--- config.mk ---
export PLATFORM = ihp-sg13g2
export DESIGN_NAME = seg_display_arbiter
export DESIGN_NICKNAME = d
export VERILOG_FILES = /design/src/rtl/seg_ctrl_pkg.sv /design/src/rtl/disp_pick.sv /design/src/rtl/seg_display_arbiter.sv
export SDC_FILE = /design/constraint.sdc
export NUM_CORES = 1
export LEC_CHECK = 0
export ABC_AREA = 1
export BUFFER_PORTS_ARGS = -buffer_cell sg13g2_buf_4
export CAP_MARGIN = 20
export CORE_MARGIN = 20
export CORE_UTILIZATION = 53
export CTS_BUF_LIST = sg13g2_buf_16
export CTS_CLUSTER_SIZE = 5
export DETAILED_ROUTE_END_ITERATION = 8
export PLACE_DENSITY = 0.76
export RECOVER_POWER = 50
export SLEW_MARGIN = 20
export SYNTH_ARGS = -nofsm -noshare
export SYNTH_HDL_FRONTEND = slang
export SYNTH_SLANG_ARGS = --single-unit
export TNS_END_PERCENT = 1
--- constraint.sdc ---
create_clock -name clk -period 2.75 [get_ports clk]
set_clock_uncertainty 0.15 [all_clocks]
set_input_delay 0.275 -clock clk [delete_from_list [all_inputs] [get_ports clk]]
set_output_delay 0.275 -clock clk [all_outputs]
set_load 0.01 [all_outputs]
--- src/rtl/seg_ctrl_pkg.sv ---
// rtl/seg_ctrl_pkg.sv - shared types, constants and saturation helper for the display arbiter
package seg_ctrl_pkg;

    typedef enum logic [1:0] {
        IDLE   = 2'd0,
        SHOW   = 2'd1,
        LINGER = 2'd2
    } state_t;

    localparam logic [6:0] SEG_MAX_VAL = 7'd99;
    localparam int         OWNER_W     = 3;

    function automatic logic [6:0] sat_val(input logic [6:0] v);
        return (v > SEG_MAX_VAL) ? SEG_MAX_VAL : v;
    endfunction

endpackage

--- src/rtl/disp_pick.sv ---
// rtl/disp_pick.sv - combinational winner pick, round-robin when DISP_RR_EN is defined, else fixed priority
module disp_pick
    import seg_ctrl_pkg::*;
#(
    parameter int N_REQ = 4
) (
    input  logic [N_REQ-1:0]   pending,
    input  logic [N_REQ-1:0]   exclude,
    input  logic [OWNER_W-1:0] start,
    output logic [OWNER_W-1:0] winner,
    output logic               valid
);

    logic [N_REQ-1:0] elig;
    assign elig = pending & ~exclude;

`ifdef DISP_RR_EN
    // Rotate the eligible mask so bit 0 is the start position, then take the lowest set bit.
    logic [2*N_REQ-1:0] dbl;
    logic [N_REQ-1:0]   rot;
    assign dbl = {elig, elig};
    assign rot = N_REQ'(dbl >> start);

    always_comb begin
        int s;
        winner = '0;
        valid  = 1'b0;
        s      = 0;
        for (int i = 0; i < N_REQ; i++) begin
            if (!valid && rot[i]) begin
                valid = 1'b1;
                s     = int'(start) + i;
                if (s >= N_REQ) s = s - N_REQ;
                winner = OWNER_W'(s);
            end
        end
    end
`else
    logic unused_start;
    assign unused_start = ^start;

    always_comb begin
        winner = '0;
        valid  = 1'b0;
        for (int i = N_REQ - 1; i >= 0; i--) begin
            if (elig[i]) begin
                valid  = 1'b1;
                winner = OWNER_W'(i);
            end
        end
    end
`endif

endmodule

--- src/rtl/seg_display_arbiter.sv ---
// rtl/seg_display_arbiter.sv - shares one 2-digit display among requesters with hold and tenure limits; DISP_RR_EN selects round-robin
module seg_display_arbiter
    import seg_ctrl_pkg::*;
#(
    parameter int N_REQ    = 4,
    parameter int HOLD_CYC = 5000000,
    parameter int MAX_CYC  = 50000000,
    parameter int CNT_W    = 26
) (
    input  logic                 clk,
    input  logic                 rst,
    input  logic [N_REQ-1:0]     req,
    input  logic [7*N_REQ-1:0]   req_val,
    output logic [N_REQ-1:0]     grant,
    output logic [OWNER_W-1:0]   owner,
    output logic [6:0]           disp_value,
    output logic                 disp_blank,
    output logic                 disp_ovf
);

    state_t             state;
    logic [CNT_W-1:0]   tenure;
    logic [CNT_W-1:0]   tenure_inc;
    logic [OWNER_W-1:0] start;
    logic [OWNER_W-1:0] winner;
    logic               pick_valid;
    logic [6:0]         win_val;
    logic [6:0]         own_val;
    logic               own_req;
    logic               hold_done;
    logic               max_done;
    logic               take;
    logic               go_idle;
    logic               go_linger;

    // Excluding the granted requester matters only for preemption; outside SHOW grant is zero.
    disp_pick #(.N_REQ(N_REQ)) u_pick (
        .pending (req),
        .exclude (grant),
        .start   (start),
        .winner  (winner),
        .valid   (pick_valid)
    );

`ifdef DISP_RR_EN
    logic [OWNER_W-1:0] last_owner;
    assign start = (last_owner == OWNER_W'(N_REQ - 1)) ? '0 : last_owner + 1'b1;

    always_ff @(posedge clk) begin
        if (rst)       last_owner <= OWNER_W'(N_REQ - 1);
        else if (take) last_owner <= winner;
    end
`else
    assign start = '0;
`endif

    always_comb begin
        win_val = '0;
        own_val = '0;
        own_req = 1'b0;
        for (int i = 0; i < N_REQ; i++) begin
            if (OWNER_W'(i) == winner) win_val = req_val[7*i +: 7];
            if (OWNER_W'(i) == owner) begin
                own_val = req_val[7*i +: 7];
                own_req = req[i];
            end
        end
    end

    assign tenure_inc = (tenure == '1) ? tenure : tenure + 1'b1;
    assign hold_done  = (tenure >= CNT_W'(HOLD_CYC - 1));
    assign max_done   = (tenure >= CNT_W'(MAX_CYC - 1));

    always_comb begin
        take      = 1'b0;
        go_idle   = 1'b0;
        go_linger = 1'b0;
        case (state)
            IDLE: take = pick_valid;
            SHOW: begin
                if (!own_req) begin
                    if (!hold_done) begin
                        go_linger = 1'b1;
                    end else begin
                        take    = pick_valid;
                        go_idle = !pick_valid;
                    end
                end else if (max_done && pick_valid) begin
                    take = 1'b1;
                end
            end
            LINGER: begin
                if (hold_done) begin
                    take    = pick_valid;
                    go_idle = !pick_valid;
                end
            end
            default: go_idle = 1'b1;
        endcase
    end

    always_ff @(posedge clk) begin
        if (rst) begin
            state      <= IDLE;
            grant      <= '0;
            owner      <= '0;
            disp_value <= '0;
            disp_blank <= 1'b1;
            disp_ovf   <= 1'b0;
            tenure     <= '0;
        end else if (take) begin
            state      <= SHOW;
            grant      <= N_REQ'(1) << winner;
            owner      <= winner;
            disp_value <= sat_val(win_val);
            disp_ovf   <= (win_val > SEG_MAX_VAL);
            disp_blank <= 1'b0;
            tenure     <= '0;
        end else if (go_idle) begin
            state      <= IDLE;
            grant      <= '0;
            owner      <= '0;
            disp_value <= '0;
            disp_blank <= 1'b1;
            disp_ovf   <= 1'b0;
            tenure     <= '0;
        end else if (go_linger) begin
            state  <= LINGER;
            grant  <= '0;
            tenure <= tenure_inc;
        end else if (state == SHOW) begin
            disp_value <= sat_val(own_val);
            disp_ovf   <= (own_val > SEG_MAX_VAL);
            tenure     <= tenure_inc;
        end else if (state == LINGER) begin
            tenure <= tenure_inc;
        end
    end

endmodule

==> flow_summary_export.csv, run 1 <==
group,metric,value,unit
setup_path,crit_required,2.62,ns
drt,wl_metal4,310,um
drt,wl,10100,um
drt,drc,0,
cts,cts_setup_buffers,0,
drt,route.metal3.wl,4260,um
timing,setup-violations-final,0,
pwr,vdd_drop_max,3.51,mV
cts,h-tree-depth,3,
synth,synth_cell_types,34,
setup_path,reg2reg_to,"tenure[4]",
pwr,leakage,208,nW
timing,tns,0,ns
synth,synth_cells,399,
cts,cts_sinks,43,
pwr,p_sw_share,21.6,%
floorplan,die_h,140,um
setup_path,worstPathMaxFanout,8,
timing,finalMaxSlewViolations,0,
pwr,cellPowerDensity,296,nW/um^2
synth,synthTopCellsByArea,"dfrbpq_1 (40%), nand2_1 (8.8%), nor2_1 (7.0%)",
timing,drv_fanout,0,
cts,cts_tree,"done",
drt,num_vias,2784,
finish,finalInstanceArea,6610,um^2
finish,nets,536,
global_routing,grt_pass1_wl,16600,um
floorplan,die_x,140,um
global_routing,track_usage,7.36,%
timing,min_period,2.29,ns
synth,synth_area_leader_cell,"dfrbpq_1",
synth,synth_top_area_share,40.0,%
setup_path,endpoint_kind,"register",
pwr,seqPwrFrac,47.3,%
setup_path,worstPathArrival,2.16,ns
setup_path,rrSetupSlack,0.46,ns
place,gp_congestion,0.512,
place,dp_hpwl,8230,um
setup_path,crit_type,"register to register",
floorplan,num_rows,25,
pwr,p_int,0.00153,W
drt,ant_nets,0,
floorplan,design.core.area,9390,um^2
timing,post-route-period-util,83.4,%
floorplan,n_tap_cell,0,
finish,mostFrequentLayoutCell,"nand2_1",
pwr,pwr-share-clk,34.9,%
worst_hold_path,hp-start,"disp_blank",
drt,firstDrtPassIters,4,
status,status,"finished clean",
timing,hold_violations,0,
cts,cts.clk_slew.worst_paths,0.02,ns
timing,rsz0062_at_grt,"no",
synth,netlist_area,5270,um^2
floorplan,fp.dieArea,19500,um^2
synth,syn_area_per_cell,13.2,um^2
cts,cts_buffer_depth,2,
timing,tightest_slew,0.291,ns
timing,fmax,436,MHz
cts,cts_made_buffers,9,
drt,wirelength_metal2,5550,um
global_routing,gr-total-overflow,0,
synth,synth_warnings,1,
global_routing,grt_pass1_vias,2840,
finish,layout-drive-gt1-share,16.8,%
drt,first_iter_violations,183,
cts,cts_hold_buf,0,
worst_hold_path,hold_class,"register to register",
worst_hold_path,whs_endpoint,"disp_blank",
drt,wire_per_inst,20.0,um
place,place_area,6250,um^2
global_routing,antenna_found_initial,0,
pwr,power_frac_comb,17.8,%
worst_hold_path,holdPathStages,2,
setup_path,rr_worst_depth,14,
timing,max_slew_margin,88.4,%
cts,root_buffer,"buf_16",
cts,insertion_delay,0.16,ns
global_routing,grt_max_degree,9,
pwr,switching_power,0.000423,W
finish,antenna_cells,0,
setup_path,critPathLaunchType,"register",
floorplan,num_io_pins,50,
flow_run,cap_violations,0,
place,portBuffers,48,
drt,viasPerCell,5.51,
cts,cts_resized,0,
synth,ys_seq_area_share,40.0,%
setup_path,reg2reg_from,"owner[1]",
finish,layout_common_cells,"nand2_1 (67), nor2_1 (51), inv_1 (47)",
synth,synth.ff_latch_count,43,
floorplan,initial_core_util,56.1,%
finish,area_growth,25.5,%
==> synthesized netlist by cell type <==
library cell,n
nor2_2,8
dfrbpq_1,43
o21ai_1,4
nor3_1,16
a221oi_1,1
nand3b_1,1
nand3_1,23
a22oi_1,21
inv_4,2
nand2_1,64
a21o_1,1
inv_1,42
inv_2,5
nor4_2,2
buf_1,3
nand2b_1,12
nor2b_1,15
a21oi_1,24
nor2b_2,3
nand4_1,4
tiehi,1
buf_8,1
and3_1,2
nor2_1,51
buf_4,3
nor4_1,3
nand2_2,14
tielo,1
and2_1,9
nand2b_2,1
or2_1,1
xnor2_1,4
xor2_1,1
nor3_2,13
==> how the worst max path moves through the flow <==
| stage | start | endpoint | slack, ns | depth (start not counted) |
|---|---|---|---|---|
| global placement | owner[1] | tenure[1] | 0.69 | 14 |
| finish | owner[1] | tenure[4] | 0.46 | 14 |
| global route | tenure[2] | tenure[6] | 0.18 | 21 |
| CTS | owner[1] | tenure[4] | 0.56 | 14 |
| floorplan | tenure[2] | tenure[21] | 1.13 | 18 |
| detailed placement | owner[1] | tenure[4] | 0.58 | 14 |
==> cells by family after synthesis <==
group           share of synthesized area (%)
flops                                    40.0
buf+inv                                  7.13
xor+xnor                                 1.38
simple gates                             41.5
compound gates                           9.67
other cells                             0.276
==> power by group through the flow <==
stage / clock network (W) / registers [W] / logic (W)
after floorplan: 0 / 0.000942 / 0.000228
after global routing: 0.000716 / 0.000931 / 0.000388
after detailed placement: 0 / 0.000937 / 0.000363
final: 0.000683 / 0.000927 / 0.000348
after CTS: 0.000694 / 0.000931 / 0.000365
after global placement: 0 / 0.000936 / 0.000361
==> worst max-delay path, cell delays in order, from the launching register on <==
cell	delay [ns]
dfrbpq_1	0.22
inv_1	0.07
nand2_1	0.05
inv_2	0.08
a221oi_1	0.26
nand3_1	0.13
nand2_1	0.06
nand2_1	0.18
nand2_1	0.15
nand3_1	0.19
nor2_2	0.14
inv_4	0.06
buf_2	0.13
buf_1	0.15
nor3_1	0.11
==> through the flow <==
stage          cells  utilization (%)  setup slack (ns)  total power (W)  hold slack, ns
4_1_cts          505             71.1             0.561          0.00199           0.156
3_5_place_dp     491             66.5             0.576          0.00130           0.143
5_1_grt          505             70.4             0.182          0.00203           0.180
2_1_floorplan    441                -              1.13          0.00117           0.128
6_report         505             70.4             0.457          0.00196           0.145
3_3_place_gp     491             66.5             0.688          0.00130           0.144
==> layout make-up <==
class	count	area (um^2)
fill	476	2780
multi-input combinational	298	2740
clock buffer	9	408
sequential	43	2110
clock inverter	5	27.2
tie	44	319
inverter	49	287
timing repair buffer	57	720
==> sequential cells by signal, indices dropped and copies added (netlist names) <==
signal,count
disp_ovf,1
state,2
tenure,26
owner,2
disp_value,7
disp_blank,1
grant,4
==> layer usage <==
layer / vias to the layer above / global-route usage [%] / share of wire, %
Metal1: 1502 / - / -
Metal3: 72 / 11.1 / 42
Metal4: 0 / 0.216 / 3.1
Metal5: - / 0 / 0
Metal2: 1210 / 19.2 / 55
Power figures use the tool's default switching activity.
==> run 2, diff against run 1 <==
clock period = 2.3 ns   (was 2.75 ns; I/O delays follow)
==> run 2 against run 1 <==
Compared with the run above: design area rose by 0.25%; clock-buffer cell count did not move; worst hold slack got worse by 0.080 ns; first-iteration DRC count rose by 21%; critical path depth did not move; worst setup slack got worse by 0.21 ns; power rose by 20%; critical path type unchanged.
==> flow_summary_export.csv, run 2 (synthesized netlist as in run 1, its figures left out) <==
group,metric,value,unit
setup_path,reg2reg_to,"tenure[16]",
finish,fillers,480,
pwr,leakage,205,nW
place,portBuffers,48,
flow_run,cap_violations,0,
floorplan,die_x,140,um
finish,nets,537,
drt,wl,10300,um
global_routing,grt_pass1_vias,2786,
worst_hold_path,whs_endpoint,"state[0]",
cts,cts_sinks,43,
pwr,vdd_drop_max,4.69,mV
finish,mostFrequentLayoutCell,"nand2_1",
worst_hold_path,holdPathStages,2,
cts,cts_buffer_depth,2,
setup_path,slowest_stage,"dfrbpq_1",
place,dp_hpwl,8440,um
drt,num_vias,2804,
floorplan,design.core.area,9390,um^2
cts,h-tree-depth,3,
timing,tightest_slew,0.449,ns
setup_path,rr_worst_depth,14,
finish,seqCellArea,2110,um^2
setup_path,rrSetupSlack,0.25,ns
finish,antenna_cells,0,
pwr,cellPowerDensity,355,nW/um^2
timing,setup-violations-final,0,
status,status,"finished clean",
timing,fmax,488,MHz
cts,cts_made_buffers,9,
drt,drc,0,
floorplan,num_io_pins,50,
setup_path,crit_type,"register to register",
finish,area_growth,25.8,%
global_routing,grt_max_degree,9,
finish,regMostFlops,"tenure",
setup_path,endpoint_kind,"register",
finish,post-route-util,70.6,%
timing,min_period,2.05,ns
setup_path,critPathLaunchType,"register",
floorplan,die_h,140,um
worst_hold_path,hold_class,"input port to register",
finish,layout-drive-gt1-share,17.2,%
floorplan,fp.dieArea,19500,um^2
setup_path,crit_path_start,"owner[0]",
cts,cts_tree,"done",
global_routing,antenna_found_initial,0,
timing,hold_violations,0,
drt,ant_nets,0,
finish,top_regs,"tenure: 26 flops, disp_value: 7 flops, grant: 4 flops",
timing,post-route-period-util,89.1,%
drt,wire_per_inst,20.3,um
cts,cts.clk_slew.worst_paths,0.02,ns
drt,firstDrtPassIters,4,
timing,drv_fanout,0,
cts,cts_setup_buffers,0,
timing,tns,0,ns
setup_path,cpPeakStageDelay,0.22,ns
floorplan,num_rows,25,
setup_path,worstPathMaxFanout,8,
cts,insertion_delay,0.16,ns
finish,multiInputGateArea,2750,um^2
setup_path,reg2reg_from,"owner[0]",
timing,max_slew_margin,82.1,%
cts,cts_resized,0,
timing,rsz0062_at_grt,"no",
drt,viasPerCell,5.54,
global_routing,gr-total-overflow,0,
timing,finalMaxSlewViolations,0,
finish,layout_common_cells,"nand2_1 (65), nor2_1 (51), inv_1 (47)",
setup_path,critPathTopFamily,"simple AND/OR/NAND/NOR gates",
global_routing,grt_pass1_wl,16400,um
cts,root_buffer,"buf_16",
floorplan,n_tap_cell,0,
setup_path,cp.buffers_inverters,2,
cts,cts_hold_buf,0,
global_routing,track_usage,7.21,%
place,gp_congestion,0.512,
worst_hold_path,hp-start,"rst",
drt,first_iter_violations,221,
setup_path,crit_required,2.17,ns
setup_path,cp_cell_sequence,"nor2_2 > nand2_1 > o21ai_1 > a221oi_1 > a21oi_1 > a21oi_1 > nand2_1 > nand2_2 > nand2_2 > nand3_1 > nor2_2 > inv_4 > buf_1 > nor3_2",
finish,largest_reg_flops,26,
floorplan,initial_core_util,56.1,%
setup_path,worstPathArrival,1.92,ns
==> run 2: power by group <==
part	internal (W)	total, W	switching (W)
sequential	0.00109	0.00111	0.0000196
combinational	0.000173	0.000428	0.000255
clock	0.000574	0.000814	0.000240
total	0.00184	0.00235	0.000514
==> run 2: worst register-to-register path, stage by stage (launching register included) <==
cell,delay (ns)
dfrbpq_1,0.22
nor2_2,0.19
nand2_1,0.09
o21ai_1,0.05
a221oi_1,0.09
a21oi_1,0.12
a21oi_1,0.08
nand2_1,0.05
nand2_2,0.12
nand2_2,0.08
nand3_1,0.16
nor2_2,0.15
inv_4,0.08
buf_1,0.18
nor3_2,0.10
==> run 2: how the worst max path moves through the flow <==
stage / endpoint / cells after the start
floorplan: tenure[21] / 18
global placement: tenure[4] / 13
detailed placement: tenure[1] / 13
CTS: tenure[16] / 13
global route: tenure[16] / 20
finish: tenure[16] / 14
==> run 2: layer usage <==
| layer | track usage (%) | routed length, um |
|---|---|---|
| Metal2 | 18.8 | 5630 |
| Metal3 | 11.0 | 4310 |
| Metal4 | 0 | 335 |
| Metal5 | 0 | 0 |
==> run 2: per-stage QoR <==
step	setup WS [ns]	instances	hold WS, ns	power, W	instance area, um^2
floorplan	0.679	441	0.128	0.00140	5570
global placement	0.310	492	0.148	0.00155	6250
detailed placement	0.252	492	0.146	0.00156	6250
CTS	0.224	506	0.0558	0.00239	6690
global route	0.00453	506	0.0560	0.00243	6620
finish	0.251	506	0.0652	0.00235	6620
==> run 2: area by class of cell <==
class / instances / area share, %
Multi-Input combinational cell: 298 / 41.5
Sequential cell: 43 / 31.8
Timing Repair Buffer: 58 / 11.0
Clock buffer: 9 / 6.16
Tie cell: 44 / 4.82
Inverter: 49 / 4.33
Clock inverter: 5 / 0.411
==> run 3, diff against run 2 <==
--- a/constraint.sdc
+++ b/constraint.sdc
@@ -4,2 +4,2 @@
 set_output_delay 0.23 -clock clk [all_outputs]
-set_load 0.01 [all_outputs]
+set_load 0.05 [all_outputs]
==> run 3 against run 2 <==
Compared with the run above: worst setup slack got worse by 0.0026 ns; wire length decreased by 0.18%; clock power about the same; first-iteration DRC count decreased by 2.7%; worst hold slack about the same; maximum frequency decreased by 0.13%; power increased by 2.6%; via count increased by 0.64%; clock-buffer cell count unchanged; design area decreased by 0.99%; combinational power increased by 14%; global-route usage unchanged; largest cell class unchanged.
==> flow_summary_export.csv, run 3 (synthesized netlist as in run 1, its figures left out) <==
group,metric,value,unit
cts,cts_setup_buffers,0,
setup_path,critPathTopFamily,"simple AND/OR/NAND/NOR gates",
drt,wl,10300,um
timing,max_slew_margin,82.1,%
drt,first_iter_violations,215,
cts,cts_made_buffers,9,
drt,num_vias,2822,
global_routing,track_usage,7.21,%
pwr,total_power,0.00241,W
floorplan,die_x,140,um
pwr,cellPowerDensity,368,nW/um^2
finish,antenna_cells,0,
setup_path,cp_cell_sequence,"nor2_2 > nand2_1 > o21ai_1 > a221oi_1 > a21oi_1 > a21oi_1 > nand2_1 > nand2_2 > nand2_2 > nand3_1 > nor2_2 > inv_4 > buf_1 > nor3_2",
place,portBuffers,48,
setup_path,critPathLaunchType,"register",
flow_run,cap_violations,0,
finish,seqCellArea,2110,um^2
finish,fillers,485,
cts,h-tree-depth,3,
global_routing,gr-total-overflow,0,
drt,wire_per_inst,20.3,um
finish,area_growth,24.6,%
cts,cts_tree,"done",
setup_path,crit_type,"register to register",
worst_hold_path,holdPathStages,2,
timing,hold_violations,0,
floorplan,num_rows,25,
timing,min_period,2.05,ns
status,status,"finished clean",
finish,multiInputGateArea,2750,um^2
floorplan,fp.dieArea,19500,um^2
cts,cts_hold_buf,0,
timing,drv_fanout,0,
finish,regMostFlops,"tenure",
pwr,leakage,208,nW
timing,rsz0062_at_grt,"no",
finish,layout_common_cells,"nand2_1 (65), nor2_1 (51), inv_1 (47)",
setup_path,cp.buffers_inverters,2,
cts,insertion_delay,0.16,ns
cts,cts_buffer_depth,2,
setup_path,endpoint_kind,"register",
setup_path,crit_required,2.17,ns
floorplan,design.core.area,9390,um^2
timing,tns,0,ns
finish,mostFrequentLayoutCell,"nand2_1",
place,gp_congestion,0.512,
setup_path,worstPathMaxFanout,8,
finish,nets,537,
cts,cts.clk_slew.worst_paths,0.02,ns
floorplan,die_h,140,um
setup_path,slowest_stage,"dfrbpq_1",
cts,cts_resized,0,
global_routing,grt_pass1_wl,16400,um
finish,largest_reg_flops,26,
finish,top_regs,"tenure: 26 flops, disp_value: 7 flops, grant: 4 flops",
timing,fmax,487,MHz
pwr,vdd_drop_max,4.70,mV
global_routing,antenna_found_initial,0,
worst_hold_path,hp-start,"rst",
setup_path,rrSetupSlack,0.25,ns
place,dp_hpwl,8440,um
finish,layout-drive-gt1-share,17.2,%
timing,post-route-period-util,89.2,%
timing,tightest_slew,0.449,ns
cts,cts_sinks,43,
floorplan,initial_core_util,56.1,%
setup_path,reg2reg_to,"tenure[16]",
floorplan,num_io_pins,50,
global_routing,grt_pass1_vias,2786,
setup_path,reg2reg_from,"owner[0]",
worst_hold_path,whs_endpoint,"state[0]",
setup_path,cpPeakStageDelay,0.22,ns
finish,finalInstanceArea,6560,um^2
timing,finalMaxSlewViolations,0,
timing,setup-violations-final,0,
setup_path,worstPathArrival,1.93,ns
drt,drc,0,
drt,ant_nets,0,
place,place_area,6250,um^2
drt,firstDrtPassIters,4,
setup_path,rr_worst_depth,14,
global_routing,grt_max_degree,9,
cts,root_buffer,"buf_16",
worst_hold_path,hold_class,"input port to register",
floorplan,n_tap_cell,0,
drt,viasPerCell,5.58,
run 3: cell count changes in the layout (fill, tap and decap cells not counted):
cell           previous run  this run
buf_1                    16        25
dlygate4sd2_1             9         0
run 3: worst max-delay path by stage:
stage	slack, ns	endpoint	from	cells after the start
3_3_place_gp	0.31	tenure[4]	owner[1]	13
5_1_grt	0.005	tenure[16]	tenure[2]	20
2_1_floorplan	0.54	tenure[24]	owner[1]	13
4_1_cts	0.22	tenure[16]	owner[1]	13
3_5_place_dp	0.25	tenure[1]	owner[1]	13
6_report	0.25	tenure[16]	owner[0]	14
run 3: final cells by class:
type	count	area share (%)
clock buffer	9	6.22
clock inverter	5	0.415
inverter	49	4.37
multi-input combinational	298	41.9
sequential	43	32.1
tie	44	4.87
timing repair buffer	58	10.1
run 3: layer usage:
| layer | wire length (um) | GRT usage (%) | up-vias |
|---|---|---|---|
| Metal4 | 296 | 0 | 0 |
| Metal2 | 5620 | 18.8 | 1244 |
| Metal5 | 0 | 0 | - |
| Metal1 | - | - | 1504 |
| Metal3 | 4340 | 11.0 | 74 |
run 3: power by group:
group          total [W]  switching, W  internal [W]
Clock           0.000815      0.000240      0.000574
Combinational   0.000487      0.000328      0.000159
Sequential       0.00111     0.0000207       0.00109
Total            0.00241      0.000589       0.00182
run 3: through the flow:
step | cells | setup slack, ns | hold WS [ns] | util (%)
floorplan | 441 | 0.537 | 0.128 | -
global placement | 492 | 0.310 | 0.148 | 66.6
detailed placement | 492 | 0.252 | 0.146 | 66.6
CTS | 506 | 0.224 | 0.0558 | 71.2
global route | 506 | 0.00453 | 0.0560 | 69.9
finish | 506 | 0.248 | 0.0652 | 69.9
